$ cat config.mk
export PLATFORM = ihp-sg13g2
export DESIGN_NAME = log_addr_ctrl
export DESIGN_NICKNAME = d
export VERILOG_FILES = /design/src/rtl/log_addr_ctrl.sv
export SDC_FILE = /design/constraint.sdc
export NUM_CORES = 1
export LEC_CHECK = 0
export BUFFER_PORTS_ARGS = -buffer_cell sg13g2_buf_2
export CORE_MARGIN = 30
export CORE_UTILIZATION = 50
export DETAILED_ROUTE_END_ITERATION = 8
export GPL_ROUTABILITY_DRIVEN = 0
export HOLD_SLACK_MARGIN = 0.03
export MAX_ROUTING_LAYER = Metal4
export PLACE_DENSITY_LB_ADDON = 0.25
export SLEW_MARGIN = 20
export SYNTH_ARGS = -nofsm -noshare
export SYNTH_HDL_FRONTEND = slang
export SYNTH_SLANG_ARGS = --single-unit
$ cat constraint.sdc
create_clock -name clock -period 3.9 [get_ports clock]
set_clock_uncertainty 0.1 [all_clocks]
set_input_delay 0.39 -clock clock [delete_from_list [all_inputs] [get_ports clock]]
set_output_delay 0.39 -clock clock [all_outputs]
set_load 0.01 [all_outputs]
$ cat src/rtl/log_addr_ctrl.sv
// ---------------------------------------------------------------------------
// log_addr_ctrl
// Write/read address controller for the sample-log RAM.
//   mode 0 : one-shot fill of the whole buffer, addresses 0 .. DEPTH-1.
//   mode 1 : circular capture until a trigger is seen, then a programmable
//            number of post-trigger writes.
// After capture the block sits in FULL and serves read addresses from the
// micro until i_clear returns it to IDLE.
//
// Ports
//   clock             rising-edge system clock
//   i_reset           synchronous active-high reset
//   i_run_log         level, capture enabled
//   i_mode            capture mode, latched on IDLE->ARMED
//   i_trigger         trigger qualifier (ARMED, mode 1)
//   i_post_len        writes after the trigger write, latched on trigger
//   i_read_log        in FULL: load o_addr from i_addr_log_to_mem
//   i_addr_log_to_mem read address from the micro
//   i_clear           return to IDLE and drop captured status
//   o_addr            RAM address (write in ARMED/POST, read in FULL)
//   o_wr_en           RAM write strobe
//   o_mem_full        capture finished, buffer readable
//   o_busy            ARMED or POST
//   o_trig_seen       trigger accepted in this capture
//   o_trig_addr       address written in the trigger cycle
//   o_oldest_addr     address of the oldest valid sample
// ---------------------------------------------------------------------------
module log_addr_ctrl #(
    parameter int ADDR_W = 15
) (
    input  logic              clock,
    input  logic              i_reset,
    input  logic              i_run_log,
    input  logic              i_mode,
    input  logic              i_trigger,
    input  logic [ADDR_W-1:0] i_post_len,
    input  logic              i_read_log,
    input  logic [ADDR_W-1:0] i_addr_log_to_mem,
    input  logic              i_clear,
    output logic [ADDR_W-1:0] o_addr,
    output logic              o_wr_en,
    output logic              o_mem_full,
    output logic              o_busy,
    output logic              o_trig_seen,
    output logic [ADDR_W-1:0] o_trig_addr,
    output logic [ADDR_W-1:0] o_oldest_addr
);

    typedef enum logic [1:0] {
        S_IDLE  = 2'd0,
        S_ARMED = 2'd1,
        S_POST  = 2'd2,
        S_FULL  = 2'd3
    } state_t;

    localparam logic [ADDR_W-1:0] ADDR_MAX = '1;
    localparam logic [ADDR_W-1:0] CNT_ONE  = ADDR_W'(1);

    state_t            state_reg, state_next;
    logic              mode_reg, mode_next;
    logic              wrapped_reg, wrapped_next;
    logic [ADDR_W-1:0] cnt_reg, cnt_next;
    logic [ADDR_W-1:0] addr_reg, addr_next;
    logic              wr_en_reg, wr_en_next;
    logic              full_reg, full_next;
    logic              busy_reg, busy_next;
    logic              seen_reg, seen_next;
    logic [ADDR_W-1:0] trig_addr_reg, trig_addr_next;
    logic [ADDR_W-1:0] oldest_reg, oldest_next;

    logic [ADDR_W-1:0] addr_inc;
    logic              addr_at_max;
    logic              trig_accept;

    assign addr_inc    = addr_reg + 1'b1;   // natural modulo-DEPTH wrap
    assign addr_at_max = (addr_reg == ADDR_MAX);
    // A trigger only counts while the capture is still running; a cycle that
    // drops i_run_log truncates instead.
    assign trig_accept = (state_reg == S_ARMED) && mode_reg && i_run_log && i_trigger;

    // ---------------- state and output registers ----------------
    always_ff @(posedge clock) begin
        if (i_reset) begin
            state_reg     <= S_IDLE;
            mode_reg      <= 1'b0;
            wrapped_reg   <= 1'b0;
            cnt_reg       <= '0;
            addr_reg      <= '0;
            wr_en_reg     <= 1'b0;
            full_reg      <= 1'b0;
            busy_reg      <= 1'b0;
            seen_reg      <= 1'b0;
            trig_addr_reg <= '0;
            oldest_reg    <= '0;
        end else begin
            state_reg     <= state_next;
            mode_reg      <= mode_next;
            wrapped_reg   <= wrapped_next;
            cnt_reg       <= cnt_next;
            addr_reg      <= addr_next;
            wr_en_reg     <= wr_en_next;
            full_reg      <= full_next;
            busy_reg      <= busy_next;
            seen_reg      <= seen_next;
            trig_addr_reg <= trig_addr_next;
            oldest_reg    <= oldest_next;
        end
    end

    // ---------------- next-state logic ----------------
    always_comb begin
        state_next = state_reg;
        case (state_reg)
            S_IDLE: begin
                if (i_run_log)
                    state_next = S_ARMED;
            end
            S_ARMED: begin
                if (!i_run_log)
                    state_next = S_FULL;
                else if (!mode_reg) begin
                    if (addr_at_max)
                        state_next = S_FULL;
                end else if (i_trigger)
                    state_next = (i_post_len == '0) ? S_FULL : S_POST;
            end
            S_POST: begin
                if (!i_run_log || cnt_reg == CNT_ONE)
                    state_next = S_FULL;
            end
            S_FULL: state_next = S_FULL;
            default: state_next = S_IDLE;
        endcase
        if (i_clear)
            state_next = S_IDLE;
    end

    // ---------------- datapath / output next values ----------------
    always_comb begin
        mode_next      = mode_reg;
        wrapped_next   = wrapped_reg;
        cnt_next       = cnt_reg;
        addr_next      = addr_reg;
        seen_next      = seen_reg;
        trig_addr_next = trig_addr_reg;
        oldest_next    = oldest_reg;

        case (state_reg)
            S_IDLE: begin
                addr_next = '0;
                if (state_next == S_ARMED) begin
                    mode_next      = i_mode;
                    wrapped_next   = 1'b0;
                    seen_next      = 1'b0;
                    trig_addr_next = '0;
                    oldest_next    = '0;
                end
            end
            S_ARMED, S_POST: begin
                addr_next = addr_inc;
                // Only circular captures can have overwritten old samples.
                if (mode_reg && addr_at_max)
                    wrapped_next = 1'b1;
                if (trig_accept) begin
                    trig_addr_next = addr_reg;
                    seen_next      = 1'b1;
                    cnt_next       = i_post_len;
                end
                if (state_reg == S_POST)
                    cnt_next = cnt_reg - 1'b1;
            end
            S_FULL: begin
                if (i_read_log)
                    addr_next = i_addr_log_to_mem;
            end
            default: ;
        endcase

        // On entering FULL the next write address is where the oldest
        // surviving sample sits once the buffer has wrapped.
        if (state_next == S_FULL && state_reg != S_FULL)
            oldest_next = wrapped_next ? addr_next : '0;

        if (i_clear) begin
            addr_next      = '0;
            wrapped_next   = 1'b0;
            seen_next      = 1'b0;
            trig_addr_next = '0;
            oldest_next    = '0;
        end

        wr_en_next = (state_next == S_ARMED) || (state_next == S_POST);
        busy_next  = wr_en_next;
        full_next  = (state_next == S_FULL);
    end

    assign o_addr        = addr_reg;
    assign o_wr_en       = wr_en_reg;
    assign o_mem_full    = full_reg;
    assign o_busy        = busy_reg;
    assign o_trig_seen   = seen_reg;
    assign o_trig_addr   = trig_addr_reg;
    assign o_oldest_addr = oldest_reg;

endmodule
### Yosys cells after proc, flatten, opt, wreduce, memory -nomap -nowiden

Index checks and enable logic that the tools add are counted.

| cells by class | value |
|---|---|
| add/sub/neg operators | 2 |
| equality and inequality tests | 11 |
| muxes and demuxes | 25 |
| reductions and logical operators | 20 |

Operators with widths:

| operator | count |
|---|---|
| $mux W15 | 8 |
| $pmux W15 S3 | 1 |
| $pmux W15 S2 | 1 |
| $add A15 B1 Y15 const B | 1 |
| $eq A15 B1 Y1 const B | 1 |
| $eq A15 B15 Y1 const B | 1 |
| $logic_not A15 Y1 | 1 |
| $sub A15 B1 Y15 const B | 1 |
| $mux W2 | 7 |
| $eq A2 B2 Y1 const B | 4 |
| $pmux W2 S4 | 1 |
| $reduce_bool A2 Y1 | 4 |
| $ne A2 B2 Y1 const B | 3 |
| $reduce_and A2 Y1 | 3 |
| $logic_and A1 B1 Y1 | 5 |
| $mux W1 | 5 |
| $eq A2 B1 Y1 const B | 2 |
| $pmux W1 S2 | 2 |
| $reduce_or A2 Y1 | 2 |
| $reduce_and A3 Y1 | 1 |
| $logic_not A2 Y1 | 1 |
| $logic_or A1 B1 Y1 | 2 |
| $logic_not A1 Y1 | 1 |

| word-level totals | value |
|---|---|
| register bits | 67 |

### Logic depth before layout (Yosys ltp)

Gate-level depths: netlist of run 1.

| logic depth | value |
|---|---|
| depth in word-level cells | 12 |
| mapped depth | 10 |
| gate-level depth less buffers | 6 |

### Worst setup path before layout of run 1

Ideal clock, no wire load.

| path | value |
|---|---|
| path type | register to register |
| start point | register addr_reg[3] (netlist: o_addr[3]) |
| end point | register oldest_reg[10] (netlist: o_oldest_addr[10]) |
| setup time | 121 ps |
| data arrival time | 1413 ps |
| slack | 2265 ps |
| cell stages (with the launch flop) | 10 |
| period minus slack after synthesis | 1635 ps |
| cells stage by stage | dfrbpq_1 > nand4_1 > nor3_2 > nand4_1 > a221oi_1 > buf_2 > nand3b_1 > buf_8 > buf_8 > o21ai_1 |

| between the ends | value |
|---|---|
| longest elaborated chain between the ends | 11 |
| elaborated cells between the ends (all ways) | 20 |

RTL lines:

| element | line | RTL |
|---|---|---|
| start, declared | 63 | `logic [ADDR_W-1:0] addr_reg, addr_next;` |
| start signal, assigned | 100 | `addr_reg <= addr_next;` |
| $eq A15 B15 Y1 | 76 | `assign addr_at_max = (addr_reg == ADDR_MAX);` |
| $mux W2 | 122 | `if (addr_at_max)` |
| $mux W2 | 121 | `else if (!mode_reg) begin` |
| $mux W2 | 119 | `if (!i_run_log)` |
| $pmux W2 S4 | 113 | `case (state_reg)` |
| $mux W2 | 134 | `if (i_clear)` |
| $eq A2 B1 Y1 | 151 | `if (state_next == S_ARMED) begin` |
| $mux W1 | 151 |  |
| $pmux W1 S2 | 148 | `case (state_reg)` |
| $mux W15 | 182 | `oldest_next = wrapped_next ? addr_next : '0;` |
| $mux W15 | 181 | `if (state_next == S_FULL && state_reg != S_FULL)` |
| end signal, assigned | 106 | `oldest_reg <= oldest_next;` |
| end, declared | 69 | `logic [ADDR_W-1:0] oldest_reg, oldest_next;` |

Parallel ways exist; a longest one is shown, timed or not.
A chain may end at the register's enable or synchronous reset.

### Worst setup path after layout of run 1

| path | value |
|---|---|
| start point | register addr_reg[3] (netlist: o_addr[3]) |
| end point | register oldest_reg[0] (netlist: o_oldest_addr[0]) |

| between the ends | value |
|---|---|
| longest elaborated chain between the ends | 11 |
| elaborated cells between the ends (all ways) | 18 |

RTL lines:

| element | line |
|---|---|
| $eq A15 B15 Y1 (*) | 76 |
| $mux W2 | 122 |
| $mux W2 | 121 |
| $mux W2 | 119 |
| $pmux W2 S4 | 113 |
| $mux W2 | 134 |
| $eq A2 B1 Y1 | 151 |
| $mux W1 | 151 |
| $pmux W1 S2 | 148 |
| $mux W15 | 182 |
| $mux W15 | 181 |

Mark *: on every way between the ends. The rest lies on a longest branch, timed or not.

==> results.json, run 1 <==
{
  "violations": "fanout limit",
  "wl_metal3_um": 6410,
  "overflow": 0,
  "syn2layout_area_growth_pct": 24.7,
  "cts.sinks": 67,
  "rsz0062_at_grt": "false",
  "synth_top_area_share_pct": 50.3,
  "required_ps": 4000,
  "arrival_ps": 2210,
  "clockBufferDepth": 2,
  "period_share_pct": 54.1,
  "firstDrtPassIters": 4,
  "syn_inst": 410,
  "drt.antenna.violating_nets": 0,
  "core.rowCount": 30,
  "clock_latency_ps": 330,
  "p_leak_nw": 329,
  "route.detailed.drc": 0,
  "wl_um": 14900,
  "cts-resized-gates": 0,
  "fmax_mhz": 474,
  "critical_path_buf_inv_count": 2,
  "tightest_slew_ps": 380,
  "finish.instance_area_mm2": 0.00814,
  "crit_type": "reg -> reg",
  "core_mm2": 0.0129,
  "place_area_mm2": 0.00768,
  "path_cells": "nand4_1 > nor3_2 > nand4_1 > a221oi_1 > buf_1 > buf_1 > nand3_1 > o21ai_1",
  "peakVddDrop_v": 0.00233,
  "metal2_length_um": 7970,
  "start_util_pct": 50.6,
  "numCtsBuffers": 17,
  "final_nets": 613,
  "critical_path.top_delay_family": "simple AND/OR/NAND/NOR gates",
  "grt_max_degree": 17,
  "dp_cells": 557,
  "ys_ff_latch": 67,
  "vias": 3421,
  "maxCapViolCount": 0,
  "drtIter0Drc": 260,
  "cts_root_buffer": "buf_4",
  "cts_tree": "done",
  "instances_no_fill": 587,
  "hold_viol": 0,
  "final_cell_mix": "buf_2 (85), dfrbpq_1 (67), tiehi (67)",
  "hp-class": "in -> reg",
  "slowest_stage": "nand4_1",
  "crit_fanout": 8,
  "htreeDepth": 4,
  "dp.final_hpwl_um": 12200,
  "via_per_inst": 5.83,
  "fp.dieH_um": 174,
  "ys_types": 30,
  "yosysTopAreaCell": "dfrbpq_1",
  "metal4_wirelength_um": 508,
  "die_area_mm2": 0.0304,
  "insertedDiodeCount": 0,
  "tap_cells": 0,
  "final_common_cell": "buf_2",
  "grt_pass1_vias": 3474,
  "synth-warning-count": 1,
  "die_width_um": 174,
  "status": "finished with violations",
  "antenna_found_initial": 0,
  "drv_fanout": 1,
  "setup_tns_ps": 0,
  "grt_pass1_wl_um": 23100,
  "synth_ff_type": "dfrbpq_1",
  "clkTransAtPathRegs_ps": 40,
  "slowest_delay_ps": 360,
  "ys_top_cells_by_area": "dfrbpq_1 (50%), nand3_1 (5.6%), a21oi_1 (5.0%)",
  "highest_layer": "Metal4",
  "yosysSeqAreaShare_pct": 50.3,
  "layout-drive-gt1-share_pct": 17.7,
  "endpoint_kind": "flip-flop",
  "track_usage_pct": 9.23,
  "cts_setup_buffers": 0,
  "syn_area_per_cell_um2": 15.9,
  "n_fill_cell": 722,
  "relSlewSlack_pct": 84.8,
  "synth_area_mm2": 0.00653,
  "setup_viol": 0,
  "port_buffers": 85,
  "p_per_area_mw_per_mm2": 187,
  "routedWlPerCell_um": 25.4,
  "finalMaxSlewViolations": 0,
  "ctsHoldBuffers": 0,
  "fin_crit_ps": 2110,
  "startpoint_type": "flip-flop",
  "ioPinCount": 86
}
==> power by group <==
part,internal (mW),switching (mW),total (mW)
clock network,0.319,0.196,0.515
logic,0.0248,0.0407,0.0656
registers,0.936,0.00281,0.939
==> Yosys cell counts (all sizes together), types with 8 or more instances <==
library cell / n
nand4: 10
xnor2: 8
nor4: 11
o21ai: 32
buf: 28
a22oi: 13
nand2: 40
dfrbpq: 67
nand3: 40
mux2: 9
nor3: 14
nor2: 26
a21oi: 36
inv: 26
==> metal layers <==
metal,up-vias,GRT usage (%)
Metal1,1773,-
Metal4,0,0
Metal2,1543,17.6
Metal5,-,-
Metal3,105,9.93
==> worst paths after layout <==
| kind | endpoint | slack, ps | depth (start not counted) | from |
|---|---|---|---|---|
| worst min register to register | o_trig_addr[2]$_SDFFE_PP0P_ | 190 | 2 | o_trig_addr[2]$_SDFFE_PP0P_ |
| worst min-delay path | cnt_reg[4]$_SDFFE_PP0P_ | 120 | 2 | i_reset |
| worst max-delay path | o_oldest_addr[0]$_SDFFE_PP0P_ | 1790 | 8 | o_addr[3]$_SDFF_PP0_ |
| worst max register to register | o_oldest_addr[0]$_SDFFE_PP0P_ | 1790 | 8 | o_addr[3]$_SDFF_PP0_ |
==> area by class of cell <==
class / count / area [um2] / area share [%]
clock buffers: 17 / 392 / 4.81
clock inverters: 13 / 70.8 / 0.869
inverters: 26 / 142 / 1.74
multi-input cells: 288 / 2830 / 34.7
flip-flops and latches: 67 / 3280 / 40.3
tie cells: 67 / 486 / 5.97
repair buffers: 109 / 945 / 11.6
==> metrics by stage <==
stage	power [mW]	setup WS, ps	utilization [%]	hold slack, ps
after floorplan	0.990	2270	-	175
after global placement	1.01	1940	59.5	181
after detailed placement	1.01	1810	59.5	188
after CTS	1.53	1790	63.1	118
after global routing	1.57	1610	63.1	115
final	1.52	1790	63.1	123
==> logic make-up (layout without fill, tap and decap cells) <==
logic type / Yosys count / in the layout / synth area share, %
compound gates: 91 / 91 / 13.7
xor+xnor: 11 / 11 / 2.45
mux: 9 / 9 / 2.50
buf+inv: 54 / 165 / 6.34
simple gates: 177 / 177 / 24.6
other cells: 1 / 67 / 0.111
flops: 67 / 67 / 50.3
No activity file was read; power rests on OpenSTA's default activity.
==> run 2, diff against run 1 <==
clock period = 1.9 ns   (was 3.9 ns; I/O delays follow)
==> results.json, run 2 (same netlist as run 1, synthesis figures left out) <==
{
  "r2r_slack_ps": 120,
  "clockBufferDepth": 2,
  "drtIter0Drc": 215,
  "vias": 3547,
  "core.rowCount": 30,
  "peakVddDrop_v": 0.00515,
  "via_per_inst": 5.76,
  "start_util_pct": 50.6,
  "tightest_slew_ps": 333,
  "relSlewSlack_pct": 86.7,
  "hold_viol": 0,
  "crit_end": "o_oldest_addr[4]$_SDFFE_PP0P_",
  "htreeDepth": 4,
  "p_sw_share_pct": 15.9,
  "core_mm2": 0.0129,
  "cts.sinks": 67,
  "p_sw_mw": 0.500,
  "numCtsBuffers": 17,
  "die_width_um": 174,
  "status": "finished with violations",
  "violations": "fanout limit",
  "fp.dieH_um": 174,
  "place_area_mm2": 0.00775,
  "drv_fanout": 1,
  "final_cell_mix": "buf_2 (85), dfrbpq_1 (67), tiehi (67)",
  "finalMaxSlewViolations": 0,
  "final_common_cell": "buf_2",
  "seq_power_share_pct": 61.2,
  "intPower_mw": 2.65,
  "metal4_wirelength_um": 527,
  "routedWlPerCell_um": 24.9,
  "final_nets": 642,
  "overflow": 0,
  "fmax_mhz": 563,
  "die_area_mm2": 0.0304,
  "pwr-share-clk_pct": 33.7,
  "combPwrFrac_pct": 5.1,
  "ioPinCount": 86,
  "tap_cells": 0,
  "rsz0062_at_grt": "false",
  "worstReg2RegEnd": "o_oldest_addr[4]$_SDFFE_PP0P_",
  "ctsHoldBuffers": 20,
  "hp-class": "in -> reg",
  "period_share_pct": 93.5,
  "reg2reg_from": "o_addr[4]$_SDFF_PP0_",
  "startpoint_type": "flip-flop",
  "firstDrtPassIters": 4,
  "dp.final_hpwl_um": 12400,
  "cts_setup_buffers": 0,
  "holdWs_ps": 48.4,
  "total_power_mw": 3.15,
  "grt_pass1_wl_um": 23600,
  "syn2layout_area_growth_pct": 30.7,
  "setup_tns_ps": 0,
  "p_leak_nw": 318,
  "route.detailed.drc": 0,
  "wl_um": 15300,
  "wl_metal3_um": 6420,
  "crit_fanout": 8,
  "endpoint_kind": "flip-flop",
  "antenna_found_initial": 0,
  "cts_root_buffer": "buf_4",
  "insertedDiodeCount": 0,
  "dp_cells": 566,
  "finish.instance_area_mm2": 0.00854,
  "crit_start": "o_addr[4]$_SDFF_PP0_",
  "grt_pass1_vias": 3557,
  "port_buffers": 85,
  "drt.antenna.violating_nets": 0,
  "clock_latency_ps": 330,
  "metal2_length_um": 8370,
  "cts-resized-gates": 0,
  "cts_tree": "done",
  "fin_crit_ps": 1780,
  "setup_viol": 0,
  "grt_max_degree": 17,
  "arrival_ps": 1890,
  "clkTransAtPathRegs_ps": 30,
  "maxCapViolCount": 0,
  "rr_worst_depth": 7,
  "layout-drive-gt1-share_pct": 16.9,
  "track_usage_pct": 9.34,
  "crit_type": "reg -> reg",
  "instances_no_fill": 616,
  "required_ps": 2010,
  "p_per_area_mw_per_mm2": 369
}
run 2: critical path, cell delays in order, from the launching register on:
cell	delay, ps
dfrbpq_1	250
nand4_1	210
nor3_2	220
nand4_1	140
a221oi_1	290
nand3b_1	160
buf_1	190
o21ai_1	100
run 2: area by class of cell:
type                            instances  area, um2
Multi-Input combinational cell        288       2830
Tie cell                               67        486
Clock buffer                           17        392
Sequential cell                        67       3280
Fill cell                             660       4360
Inverter                               26        142
Clock inverter                         13       70.8
Timing Repair Buffer                  138       1340
run 2: worst min path at each step:
| stage | start | endpoint | slack, ps | depth (start not counted) |
|---|---|---|---|---|
| 2_1_floorplan | cnt_reg[2]$_SDFFE_PP0P_ | cnt_reg[2]$_SDFFE_PP0P_ | 180 | 2 |
| 3_5_place_dp | o_trig_addr[1]$_SDFFE_PP0P_ | o_trig_addr[1]$_SDFFE_PP0P_ | 190 | 2 |
| 3_3_place_gp | o_trig_addr[14]$_SDFFE_PP0P_ | o_trig_addr[14]$_SDFFE_PP0P_ | 180 | 2 |
| 5_1_grt | i_post_len[0] | cnt_reg[0]$_SDFFE_PP0P_ | 50 | 5 |
| 6_report | i_post_len[0] | cnt_reg[0]$_SDFFE_PP0P_ | 50 | 5 |
| 4_1_cts | i_post_len[0] | cnt_reg[0]$_SDFFE_PP0P_ | 30 | 5 |
run 2: power groups by stage:
stage                     combinational, mW  clock, mW  sequential (mW)
final                                 0.161       1.06             1.93
after floorplan                      0.0859          0             1.95
after global placement                0.131          0             1.95
after global routing                  0.176       1.14             1.93
after CTS                             0.157       1.08             1.93
after detailed placement              0.132          0             1.95
run 2: stage by stage:
stage	setup WS, ps	utilization, %
finish	124	66.2
floorplan	265	-
detailed placement	160	60.1
global route	1.74	66.2
global placement	223	60.1
CTS	134	66.2
run 2: metal layers:
layer	part of all wire, %	up-vias	track usage (%)
Metal1	-	1828	-
Metal2	55	1610	17.7
Metal3	42	109	10.1
Metal4	3.4	0	0
Metal5	0	-	-
